File: src/rtl/seq_match_pkg.sv
// Shared types and helpers for the serial pattern-match controller.
// State encoding is visible on the state output, so values are fixed here.
package seq_match_pkg;

    localparam int unsigned LEN_W = 4;

    localparam logic [1:0] ST_IDLE  = 2'b00;
    localparam logic [1:0] ST_READY = 2'b01;
    localparam logic [1:0] ST_ARMED = 2'b10;
    localparam logic [1:0] ST_DONE  = 2'b11;

    typedef enum logic [1:0] {
        StIdle  = ST_IDLE,
        StReady = ST_READY,
        StArmed = ST_ARMED,
        StDone  = ST_DONE
    } state_e;

    // Length 0 means a 1-bit pattern; anything longer than the window is cut to fit.
    function automatic logic [LEN_W-1:0] clamp_len(input logic [LEN_W-1:0] len,
                                                   input int unsigned     max_len);
        if (len == '0) return LEN_W'(1);
        if (32'(len) > max_len) return LEN_W'(max_len);
        return len;
    endfunction

endpackage

File: src/rtl/seq_match_ctrl_if.sv
// Host/stream-side bundle of the pattern-match controller.
import seq_match_pkg::*;

interface seq_match_ctrl_if #(
    parameter int unsigned PAT_W = 8,
    parameter int unsigned CNT_W = 8
);
    logic             cfg_valid;
    logic             cfg_ready;
    logic [PAT_W-1:0] cfg_pat;
    logic [LEN_W-1:0] cfg_len;
    logic [CNT_W-1:0] cfg_limit;
    logic             arm;
    logic             disarm;
    logic             in_valid;
    logic             in;
    logic             match;
    logic [CNT_W-1:0] match_cnt;
    logic             done;
    logic [1:0]       state;

    modport master (
        output cfg_valid, cfg_pat, cfg_len, cfg_limit, arm, disarm, in_valid, in,
        input  cfg_ready, match, match_cnt, done, state
    );

    modport slave (
        input  cfg_valid, cfg_pat, cfg_len, cfg_limit, arm, disarm, in_valid, in,
        output cfg_ready, match, match_cnt, done, state
    );
endinterface

File: src/rtl/seq_window_cmp.sv
// Serial history window with fill tracking and a length-masked pattern compare.
import seq_match_pkg::*;

module seq_window_cmp #(
    parameter int unsigned PAT_W = 8
) (
    input  logic             clk,
    input  logic             rst,
    input  logic             clr,
    input  logic             shift_en,
    input  logic             in,
    input  logic [PAT_W-1:0] pat,
    input  logic [LEN_W-1:0] len,
    output logic             hit
);
    logic [PAT_W-2:0] hist_q;
    logic [LEN_W-1:0] fill_q;
    logic [PAT_W-1:0] window;
    logic [PAT_W-1:0] mask;
    logic [LEN_W:0]   fill_p1;

    // The arriving bit completes the window, so only len-1 stored bits are needed.
    assign window  = {hist_q, in};
    assign fill_p1 = {1'b0, fill_q} + (LEN_W + 1)'(1);

    always_comb begin
        mask = '0;
        for (int i = 0; i < int'(PAT_W); i++) begin
            mask[i] = (i < int'(len));
        end
    end

    assign hit = shift_en && (fill_p1 >= {1'b0, len}) && (((window ^ pat) & mask) == '0);

    always_ff @(posedge clk) begin
        if (rst || clr) begin
            hist_q <= '0;
            fill_q <= '0;
        end else if (shift_en) begin
            hist_q <= window[PAT_W-2:0];
            if (fill_q != LEN_W'(PAT_W)) fill_q <= fill_q + LEN_W'(1);
        end
    end

endmodule

File: src/rtl/seq_match_ctrl.sv
// Programmable serial pattern detector controller: config capture, arm/disarm FSM,
// saturating match counter with optional stop-at-limit.
import seq_match_pkg::*;

module seq_match_ctrl #(
    parameter int unsigned PAT_W = 8,
    parameter int unsigned CNT_W = 8
) (
    input  logic clk,
    input  logic rst,
    seq_match_ctrl_if.slave bus
);
    state_e           state_q, state_d;
    logic [PAT_W-1:0] pat_q;
    logic [LEN_W-1:0] len_q;
    logic [CNT_W-1:0] limit_q;
    logic [CNT_W-1:0] cnt_q, cnt_d, cnt_inc;
    logic             cfg_fire;
    logic             clr;
    logic             shift_en;
    logic             hit;

    assign bus.cfg_ready = (state_q != StArmed);
    assign cfg_fire      = bus.cfg_valid && bus.cfg_ready;
    assign shift_en      = (state_q == StArmed) && bus.in_valid;
    assign cnt_inc       = (cnt_q == '1) ? cnt_q : cnt_q + CNT_W'(1);

    seq_window_cmp #(
        .PAT_W (PAT_W)
    ) u_window (
        .clk      (clk),
        .rst      (rst),
        .clr      (clr),
        .shift_en (shift_en),
        .in       (bus.in),
        .pat      (pat_q),
        .len      (len_q),
        .hit      (hit)
    );

    always_comb begin
        state_d = state_q;
        cnt_d   = cnt_q;
        clr     = 1'b0;
        case (state_q)
            StIdle: begin
                if (cfg_fire) state_d = StReady;
            end
            StReady, StDone: begin
                // A config transfer outranks arm in the same cycle.
                if (cfg_fire) begin
                    state_d = StReady;
                end else if (bus.arm) begin
                    state_d = StArmed;
                    cnt_d   = '0;
                    clr     = 1'b1;
                end
            end
            StArmed: begin
                if (hit) cnt_d = cnt_inc;
                // Reaching the limit outranks disarm; the match is still counted.
                if (hit && (limit_q != '0) && (cnt_inc == limit_q)) begin
                    state_d = StDone;
                end else if (bus.disarm) begin
                    state_d = StReady;
                end
            end
            default: state_d = StIdle;
        endcase
    end

    always_ff @(posedge clk) begin
        if (rst) begin
            state_q <= StIdle;
            cnt_q   <= '0;
            pat_q   <= '0;
            len_q   <= '0;
            limit_q <= '0;
        end else begin
            state_q <= state_d;
            cnt_q   <= cnt_d;
            if (cfg_fire) begin
                pat_q   <= bus.cfg_pat;
                len_q   <= clamp_len(bus.cfg_len, PAT_W);
                limit_q <= bus.cfg_limit;
            end
        end
    end

    assign bus.match     = hit;
    assign bus.match_cnt = cnt_q;
    assign bus.done      = (state_q == StDone);
    assign bus.state     = state_q;

endmodule

File: src/flat_wrapper.sv
// flat-port wrapper written by rule: the top's interface ports become plain ports
module seq_match_ctrl_flat 
#(
    parameter int unsigned PAT_W = 8,
    parameter int unsigned CNT_W = 8
)
  (clk, rst, bus_cfg_valid, bus_cfg_pat, bus_cfg_len, bus_cfg_limit, bus_arm, bus_disarm, bus_in_valid, bus_in, bus_cfg_ready, bus_match, bus_match_cnt, bus_done, bus_state);
  seq_match_ctrl_if #(.PAT_W(PAT_W), .CNT_W(CNT_W)) bus_i ();
  input  logic clk;
  input  logic rst;
  input wire logic [$bits(bus_i.cfg_valid)-1:0] bus_cfg_valid;
  input wire logic [$bits(bus_i.cfg_pat)-1:0] bus_cfg_pat;
  input wire logic [$bits(bus_i.cfg_len)-1:0] bus_cfg_len;
  input wire logic [$bits(bus_i.cfg_limit)-1:0] bus_cfg_limit;
  input wire logic [$bits(bus_i.arm)-1:0] bus_arm;
  input wire logic [$bits(bus_i.disarm)-1:0] bus_disarm;
  input wire logic [$bits(bus_i.in_valid)-1:0] bus_in_valid;
  input wire logic [$bits(bus_i.in)-1:0] bus_in;
  output wire logic [$bits(bus_i.cfg_ready)-1:0] bus_cfg_ready;
  output wire logic [$bits(bus_i.match)-1:0] bus_match;
  output wire logic [$bits(bus_i.match_cnt)-1:0] bus_match_cnt;
  output wire logic [$bits(bus_i.done)-1:0] bus_done;
  output wire logic [$bits(bus_i.state)-1:0] bus_state;
  assign bus_i.cfg_valid = bus_cfg_valid;
  assign bus_i.cfg_pat = bus_cfg_pat;
  assign bus_i.cfg_len = bus_cfg_len;
  assign bus_i.cfg_limit = bus_cfg_limit;
  assign bus_i.arm = bus_arm;
  assign bus_i.disarm = bus_disarm;
  assign bus_i.in_valid = bus_in_valid;
  assign bus_i.in = bus_in;
  assign bus_cfg_ready = bus_i.cfg_ready;
  assign bus_match = bus_i.match;
  assign bus_match_cnt = bus_i.match_cnt;
  assign bus_done = bus_i.done;
  assign bus_state = bus_i.state;
  seq_match_ctrl #(.PAT_W(PAT_W), .CNT_W(CNT_W)) u_core (.clk(clk), .rst(rst), .bus(bus_i));
endmodule
File: config.mk
export PLATFORM = asap7
export DESIGN_NAME = seq_match_ctrl_flat
export DESIGN_NICKNAME = d
export VERILOG_FILES = /design/src/rtl/seq_match_pkg.sv /design/src/rtl/seq_match_ctrl_if.sv /design/src/rtl/seq_window_cmp.sv /design/src/rtl/seq_match_ctrl.sv /design/src/flat_wrapper.sv
export SDC_FILE = /design/constraint.sdc
export NUM_CORES = 1
export LEC_CHECK = 0
export ABC_AREA = 1
export BUFFER_PORTS_ARGS = -buffer_cell BUFx2_ASAP7_75t_R
export CORE_MARGIN = 1
export CORE_UTILIZATION = 58
export CORNER = TC
export CTS_BUF_LIST = BUFx4_ASAP7_75t_R BUFx8_ASAP7_75t_R BUFx16f_ASAP7_75t_R
export CTS_CLUSTER_DIAMETER = 40
export DETAILED_ROUTE_END_ITERATION = 16
export PLACE_DENSITY = 0.84
export SYNTH_ARGS = -nofsm -noshare
export SYNTH_HDL_FRONTEND = slang
export SYNTH_HIERARCHICAL = 1
export SYNTH_MINIMUM_KEEP_SIZE = 0
export SYNTH_SLANG_ARGS = --single-unit
File: constraint.sdc
# times in ps, capacitances in fF
create_clock -name clk -period 415 [get_ports clk]
set_input_delay 41.5 -clock clk [delete_from_list [all_inputs] [get_ports clk]]
set_output_delay 41.5 -clock clk [all_outputs]
set_load 5 [all_outputs]
==> run metrics, run 1 <==
status=complete, no violations; Crit Path Class=register to register; DR vias=2,679; total power=0.2683 mW; # fillers=369; die height=10.14 um; Slew HR=38.73%; sequential share of power=48.9%; worst-path cell chain=NOR2x2, NAND2x2, XOR2x1, NAND2x1, AOI21x1, NOR2x2, AND3x1, NOR2x1, AO32x1, AND2x2; RSZ-0062 raised after global routing=false; Post-DP HPWL=516.1 um; total CTS buffers=5; final net count=390; switch share=29.15%; DR WL M4=60 um; Power Density=6207 nW/um^2; top post-synthesis cells by area=DFFHQNx1 31%, OA21x2 9.3%, NAND2x1 7.5%, NOR2x1 7.1%, INVx1 6.4%; fin area=43.23 um^2; global-route wire length before repair=1095 um; DR DRC count=0; Top Layer Used=M5; placed cell areas=42.37 um^2; largest net degree at the start of global routing=30; Total Neg Setup Slack=0 ps; net switching power=0.07822 mW; vias in the first global route=2,478; final wirelength=657 um; H-tree depth=2; fin crit period=362.2 ps; Clock power frac=27.6%; CTS clock-pin slew for the worst setup and hold paths=25 ps; clk buf depth=2; ys flop type=DFFHQNx1; crit path max fanout=9; die area=102.7 um^2; required time worst endpoint=467 ps; post-DR wirelength/cell=1.557 um; hold crit path type=primary input to register; Gate power share=23.5%; largest stage delay on the critical path=82 ps; most frequent cells in the layout=56 x INVx1, 41 x DFFHQNx1, 39 x BUFx2; synth-to-layout area growth=12.61%; Yosys top cell area share=31.14%; sequential share of the synthesized area=31.14%; worst skew pair latency=57 ps; setup bufs post-CTS=0; Initial Util=60.53%; Root Driver=BUFx4; # rows=29; GR Overflow Total=0; Detail Route M3 WL=294 um; crit path DAT=414 ps; Syn Inst Count=323; fraction of layout cells with a size suffix above 1=38.19%; antenna-violating nets left=0; CTS tree=built; CTS resizes=0; critical path endpoint category=register; commonest non-fill, non-tap cell in the layout=INVx1; CP startpoint kind=register; post-synthesis area per instance=0.1189 um^2; Hold Violations, Final=0; Seq cells post-synth=41; leak pwr=38.26 nW; CTS sink cnt=41; Clock Skew=3.630 ps; GPL Wtd Cong=0.5927; Fmax=2761 MHz; CP max-delay cell=DFFHQNx1; syn nets=350; actual slew at the worst max-slew pin=196.1 ps; Iter 0 DRT Violations=34; Buffers on Ports=39; cell-internal power=0.1901 mW; final worst-path cycle share=87.29%; All-Layer GR Usage=8.366%; Die Wd=10.14 um; # IOs=40; Most Frequent Cell on Critical Path=NOR2x2; Synth cell types=30; hold_buf cts=0; final setup violation count=0; netlist area before placement=38.39 um^2; M2 WL=284 um; YS warnings=34; VDD IR max=1903 uV; Ant. Diodes=0; Max-cap violations=0; router iterations before antenna repair=3; Final Max Slew Viols=0; core area=63.42 um^2; Synth area leader=DFFHQNx1; post-synthesis async set-or-reset flop share=0%; vias per inst=6.348
## final cells by class
type                            count  area [um^2]  area share [%]
Multi-Input combinational cell    210        22.64           52.38
Sequential cell                    41        11.96           27.66
Timing Repair Buffer               43        3.193           7.386
Inverter                           62        2.887           6.678
Tap cell                           58        1.691           3.912
Clock buffer                        7       0.7873           1.821
Clock inverter                      1      0.07290          0.1686
## synth_stat cells, types with 2 or more instances
library cell and count:
BUFx6f 2, INVx2 5, OAI21x1 20, INVx1 56, AND2x2 17, DFFHQNx1 41
OA21x2 35, AO21x1 4, AO32x1 2, AOI21x1 15, NAND3x1 5, OA211x2 9
AND3x1 5, AO22x1 7, NOR2x2 7, XOR2x2 3, BUFx2 6, NAND2x2 3
NOR2x1 31, BUFx3 2, XNOR2x2 7, NAND2x1 33
## path summary, 6_finish.rpt
check                                                               to  depth (start not counted)                                   start  slack [ps]
worst max-delay path              u_core/bus.match_cnt[1]$_SDFFE_PP0P_                         10  u_core/u_window/fill_q[0]$_SDFFE_PP0P_          53
worst min-delay path                      u_core/pat_q[4]$_SDFFE_PP0P_                          2                          bus_cfg_pat[4]           5
worst max register to register    u_core/bus.match_cnt[1]$_SDFFE_PP0P_                         10  u_core/u_window/fill_q[0]$_SDFFE_PP0P_          53
worst min register to register  u_core/u_window/hist_q[6]$_SDFFE_PP0P_                          1  u_core/u_window/hist_q[5]$_SDFFE_PP0P_          60
## stage by stage
step	utilization, %	cells	hold slack [ps]	setup slack (ps)
floorplan	-	323	52.34	42.25
global placement	66.80	414	59.56	67.37
detailed placement	66.80	414	59.86	61.26
CTS	68.16	422	4.568	55.57
global route	68.16	422	3.340	39.18
finish	68.16	422	4.959	52.76
## flip-flops by register name, summed over array words and instances (netlist names)
signal,count
u_core/bus.match_cnt,8
u_core/pat_q,8
u_core/u_window/fill_q,4
u_core/bus.state,2
u_core/limit_q,8
u_core/u_window/hist_q,7
u_core/len_q,4
## layer usage
layer,track usage [%],up-vias
M1,-,1101
M2,20.13,1428
M3,15.57,129
M4,2.960,21
M5,2.071,0
M6,0,0
M7,0,-
## cells by family after synthesis
| kind of cell | synth area share (%) |
|---|---|
| DFF | 31.14 |
| xor gates and xnor gates | 5.089 |
| adders and majority gates | 0.3418 |
| and+or+nand+nor | 26.13 |
| buffers and inverters | 9.875 |
| AOI/OAI and AO/OA | 27.42 |
## critical path: cells and delay by family, from the launching register on
| family | cells | cell delay (ps) |
|---|---|---|
| AND/OR/NAND/NOR | 7 | 183 |
| XOR/XNOR | 1 | 31 |
| flip-flops | 1 | 82 |
| AO/OA/AOI/OAI | 2 | 58 |
## power groups by stage
stage	sequential, mW	combinational [mW]	clock [mW]
2_1_floorplan	0.135	0.0535	0
3_3_place_gp	0.136	0.0624	0
3_5_place_dp	0.136	0.0627	0
4_1_cts	0.131	0.0630	0.0745
5_1_grt	0.132	0.0661	0.0788
6_report	0.131	0.0630	0.0742
No activity file was read; power rests on OpenSTA's default activity.
==> run 2: changes to the inputs <==
--- a/config.mk
+++ b/config.mk
@@ -5,7 +5,6 @@
 export SDC_FILE = /design/constraint.sdc
 export NUM_CORES = 1
 export LEC_CHECK = 0
-export ABC_AREA = 1
 export BUFFER_PORTS_ARGS = -buffer_cell BUFx2_ASAP7_75t_R
 export CORE_MARGIN = 1
 export CORE_UTILIZATION = 58
@@ -19,3 +18,4 @@
 export SYNTH_HIERARCHICAL = 1
 export SYNTH_MINIMUM_KEEP_SIZE = 0
 export SYNTH_SLANG_ARGS = --single-unit
+export TNS_END_PERCENT = 100
==> constraint.sdc (replaced) <==
# times in ps, capacitances in fF
create_clock -name clk -period 352 [get_ports clk]
set_input_delay 35.2 -clock clk [delete_from_list [all_inputs] [get_ports clk]]
set_output_delay 35.2 -clock clk [all_outputs]
set_load 5 [all_outputs]
==> run metrics, run 2 <==
status=finished, violations left; failing checks=setup timing; hold crit path type=primary input to register; sequential share of the synthesized area=32.51%; post-synthesis area per instance=0.1251 um^2; most common library cells after synthesis=41 x DFFHQNx1, 34 x INVx1, 29 x OA211x2, 23 x NAND2x1, 19 x AO21x1; Synth area leader=DFFHQNx1; post-DR wirelength/cell=1.730 um; DR DRC count=0; Crit Path Class=register to register; die area=99.24 um^2; Initial Util=59.57%; critical path endpoint category=register; netlist area before placement=36.77 um^2; start point of the critical path=u_core/len_q[2]$_SDFFE_PP0P_; post-synthesis async set-or-reset flop share=0%; GPL Wtd Cong=0.5724; cell with the most instances after synthesis=DFFHQNx1; # fillers=318; global-route wire length before repair=1156 um; final setup violation count=2; hold slack=2.551 ps; Power Density=7544 nW/um^2; switch share=24.43%; Yosys top cell area share=32.51%; Slew HR=64.68%; net switching power=0.07922 mW; Synth cell types=39; H-tree depth=2; fraction of layout cells with a size suffix above 1=45.66%; final net count=372; clk buf depth=2; router iterations before antenna repair=4; All-Layer GR Usage=8.994%; Post-DP HPWL=536.1 um; core area=61.73 um^2; most frequent cells in the layout=41 x DFFHQNx1, 38 x BUFx2, 30 x INVx1; YS warnings=34; synth-to-layout area growth=16.89%; actual slew at the worst max-slew pin=113.0 ps; storage element area=11.96 um^2; commonest non-fill, non-tap cell in the layout=DFFHQNx1; largest net degree at the start of global routing=21; # rows=29; area taken by multi-input logic gates=21.04 um^2; Root Driver=BUFx4; Fmax=2803 MHz; DR vias=2,735; crit path DAT=402 ps; largest stage delay on the critical path=60 ps; total CTS buffers=5; Hold Violations, Final=0; RSZ-0062 raised after global routing=true; cell-internal power=0.2450 mW; Max-cap violations=0; Clock power frac=36.4%; vias in the first global route=2,516; crit path max fanout=4; CTS tree=built; syn nets=321; final wirelength=699 um; total power=0.3243 mW; required time worst endpoint=397 ps; Die Wd=9.962 um; Gate power share=17.3%; Total Neg Setup Slack=-6.823 ps; sequential share of power=46.3%; hold_buf cts=0; die height=9.962 um; CTS sink cnt=41; CP max-delay cell=DFFHQNx1; Ant. Diodes=0; vias per inst=6.770; Buffers on Ports=39; final worst-path cycle share=101.4%; worst skew pair latency=57 ps; CTS clock-pin slew for the worst setup and hold paths=26 ps; GR Overflow Total=0; hold path startpoint=rst; Critical R2R Launch=u_core/len_q[2]$_SDFFE_PP0P_; # IOs=40; VDD IR max=2584 uV; Iter 0 DRT Violations=39; ys flop type=DFFHQNx1; worst-path cell chain=INVx2, OR2x2, OR2x2, AO222x2, OR3x1, AOI221x1, OA21x2, AND5x1, AND5x1, OA211x2; Clock Skew=3.335 ps; Final Max Slew Viols=0; leak pwr=40.99 nW; Seq cells post-synth=41; final worst setup slack=-4.768 ps; CP startpoint kind=register; fin crit period=356.8 ps; top post-synthesis cells by area=DFFHQNx1 33%, OA211x2 9.2%, NAND2x1 5.5%, AO21x1 4.5%, XNOR2x2 4.4%; Syn Inst Count=294; antenna-violating nets left=0
[run 2: cell count changes after synthesis, moves of 6 or more]
cell     delta
INVx1      -22
OA211x2    +20
OA21x2     -20
NOR2x1     -16
AO21x1     +15
OR3x1      +15
AOI21x1    -14
AND2x2     -11
OAI21x1    -11
NAND2x1    -10
OR2x2       +7
AO22x1      -6
BUFx2       +6
[run 2: layer usage]
layer / up-vias / wire length [um] / share of wire (%) / GRT usage, %
M1: 1120 / - / - / -
M2: 1406 / 270 / 39 / 20.75
M3: 187 / 345 / 49 / 18.19
M4: 22 / 69 / 9.9 / 2.465
M5: 0 / 13 / 1.9 / 2.057
M6: 0 / 0 / 0 / 0
M7: - / 0 / 0 / 0
[run 2: power by group through the flow]
| stage | Combinational, mW | Sequential (mW) | Clock [mW] |
|---|---|---|---|
| floorplan | 0.0438 | 0.155 | 0 |
| global placement | 0.0539 | 0.156 | 0 |
| detailed placement | 0.0544 | 0.156 | 0 |
| CTS | 0.0554 | 0.150 | 0.118 |
| global route | 0.0584 | 0.150 | 0.122 |
| finish | 0.0561 | 0.150 | 0.118 |
[run 2: worst paths after layout]
check / depth (start not counted) / end / slack [ps]
min: 2 / u_core/len_q[0]$_SDFFE_PP0P_ / 3
max reg2reg: 10 / u_core/bus.state[0]$_SDFFE_PP0P_ / -5
max: 10 / u_core/bus.state[0]$_SDFFE_PP0P_ / -5
min reg2reg: 1 / u_core/len_q[0]$_SDFFE_PP0P_ / 61
[run 2: what timing repair did]
| action | in CTS | in global routing |
|---|---|---|
| resized for setup | 3 | 0 |
| endpoints found under the setup margin | 3 | 4 |
| pin swaps | 4 | 3 |
| setup buffers | 3 | 1 |
[run 2: metrics by stage]
step	util [%]	cells	setup WS [ps]	area, um^2
finish	69.63	404	-4.768	42.98
global route	69.63	404	-10.29	42.98
CTS	69.49	403	-3.380	42.89
detailed placement	66.91	392	-5.932	41.31
global placement	66.91	392	1.637	41.31
floorplan	-	294	-49.43	36.83
[run 2: cell type report]
class                   count  share of cell area [%]
multi-input cells         195                   48.95
flip-flops and latches     41                   27.82
repair buffers             66                   12.42
inverters                  36                   3.969
well taps                  58                   3.935
clock buffers               8                   2.917
[run 2: worst max-delay path, delay by kind of cell (launching register included)]
| family | cells | cell delay (ps) |
|---|---|---|
| AOI/OAI and AO/OA | 4 | 114 |
| DFF | 1 | 60 |
| and+or+nand+nor | 5 | 155 |
| buffers and inverters | 1 | 15 |
[run 2: cells by family (layout without fill, tap and decap cells)]
| group | count (synthesis) | after routing | share of synthesized area, % |
|---|---|---|---|
| flops | 41 | 41 | 32.51 |
| fa+ha+maj | 1 | 1 | 0.3569 |
| simple gates | 93 | 93 | 23.83 |
| compound gates | 88 | 88 | 27.36 |
| xor+xnor | 13 | 13 | 5.670 |
| buf+inv | 58 | 110 | 10.27 |
==> run 3: changes to the inputs <==
--- a/config.mk
+++ b/config.mk
@@ -18,4 +18,4 @@
 export SYNTH_HIERARCHICAL = 1
 export SYNTH_MINIMUM_KEEP_SIZE = 0
 export SYNTH_SLANG_ARGS = --single-unit
-export TNS_END_PERCENT = 100
+export TNS_END_PERCENT = 1
==> run metrics, run 3 (synthesis gave the netlist of run 2 again) <==
status=finished, violations left; failing checks=setup timing; CTS sink cnt=41; RSZ-0062 raised after global routing=true; Iter 0 DRT Violations=74; total CTS buffers=5; Hold Violations, Final=0; actual slew at the worst max-slew pin=115.9 ps; global-route wire length before repair=1189 um; Critical R2R Launch=u_core/len_q[2]$_SDFFE_PP0P_; Detail Route M3 WL=345 um; GR Overflow Total=0; Post-DP HPWL=535.7 um; crit path max fanout=4; Fmax=2835 MHz; fraction of layout cells with a size suffix above 1=45.48%; # IOs=40; H-tree depth=2; Ant. Diodes=0; Buffers on Ports=39; required time worst endpoint=398 ps; Root Driver=BUFx4; Crit Path Class=register to register; core area=61.73 um^2; largest net degree at the start of global routing=21; CP startpoint kind=register; final net count=369; CTS clock-pin slew for the worst setup and hold paths=25 ps; final wirelength=705 um; DR WL M4=79 um; crit path DAT=398 ps; GPL Wtd Cong=0.5542; Initial Util=59.57%; Final Max Slew Viols=0; vias in the first global route=2,660; hold slack=3.495 ps; Clock Skew=2.882 ps; M2 WL=267 um; leak pwr=40.64 nW; clk buf depth=2; # fillers=320; Slew HR=63.78%; post-DR wirelength/cell=1.758 um; critical path endpoint category=register; Setup WS pre-CTS=-3.892 ps; final worst-path cycle share=100.2%; All-Layer GR Usage=9.164%; antenna-violating nets left=0; worst skew pair latency=57 ps; router iterations before antenna repair=4; final worst setup slack=-0.6847 ps; # rows=29; commonest non-fill, non-tap cell in the layout=DFFHQNx1; start point of the critical path=u_core/len_q[2]$_SDFFE_PP0P_; Die Wd=9.962 um; Power Density=7572 nW/um^2; CTS tree=built; final design utilization=69.32%; DR DRC count=0; hold crit path type=primary input to register; storage element area=11.96 um^2; final setup violation count=1; area taken by multi-input logic gates=21.04 um^2; Max-cap violations=0; vias per inst=6.920; VDD IR max=2322 uV; hold_buf cts=0; DR vias=2,775; die height=9.962 um; hold path startpoint=rst; fin crit period=352.7 ps; most frequent cells in the layout=41 x DFFHQNx1, 38 x BUFx2, 29 x INVx1, 29 x OA211x2, 23 x NAND2x1; die area=99.24 um^2; synth-to-layout area growth=16.38%
run 3: cell count changes in the layout (fill, tap and decap cells not counted), sizes merged:
| cell | delta |
|---|---|
| BUF | -3 |
run 3: report_power, final:
group          switching [mW]  internal (mW)  total (mW)  leakage, nW
registers             0.00562          0.145       0.150         9.14
logic                  0.0247         0.0312      0.0559         29.8
clock network          0.0490         0.0690       0.118         1.74
total                  0.0793          0.245       0.324         40.6
run 3: layout make-up:
type	instances	share of cell area (%)
clock buffers	8	2.930
flip-flops and latches	41	27.94
repair buffers	63	11.99
multi-input cells	195	49.17
well taps	58	3.952
inverters	36	4.020
run 3: critical path, stage by stage, from the launching register on:
cell	delay, ps
DFFHQNx1	61
INVx2	14
OR2x2	26
OR2x2	23
AO222x2	41
OR3x1	29
AOI221x1	18
OA21x2	25
AND5x1	35
AND5x1	40
OA211x2	29
run 3: worst paths after layout:
kind / end / slack, ps / depth (start not counted)
max: u_core/bus.state[0]$_SDFFE_PP0P_ / -0.7 / 10
min: u_core/len_q[0]$_SDFFE_PP0P_ / 3 / 2
max reg2reg: u_core/bus.state[0]$_SDFFE_PP0P_ / -0.7 / 10
min reg2reg: u_core/len_q[0]$_SDFFE_PP0P_ / 62 / 1
run 3: metrics by stage:
stage / setup TNS [ps] / cells / cell area, um^2 / total power, mW
global route: -22.41 / 401 / 42.79 / 0.3301
global placement: 0 / 392 / 41.36 / 0.2104
floorplan: -167.3 / 294 / 36.83 / 0.1989
detailed placement: -3.892 / 392 / 41.36 / 0.2110
CTS: -1.891 / 401 / 42.79 / 0.3238
finish: -0.6847 / 401 / 42.79 / 0.3240
run 3: timing repair:
item	4_1_cts	5_1_grt
setup buffers	1	0
pin swaps	4	3
gates resized for setup	4	0
hold endpoints to repair	0	0
endpoints found under the setup margin	2	4
run 3: per-layer routing:
metal  vias to the layer above  GRT usage (%)  share of wire (%)
M1                        1114              -                  -
M7                           -              0                  0
M6                           0              0                  0
M4                          15          3.246                 11
M5                           0          1.799                1.8
M2                        1468          20.75                 38
M3                         178          18.54                 49
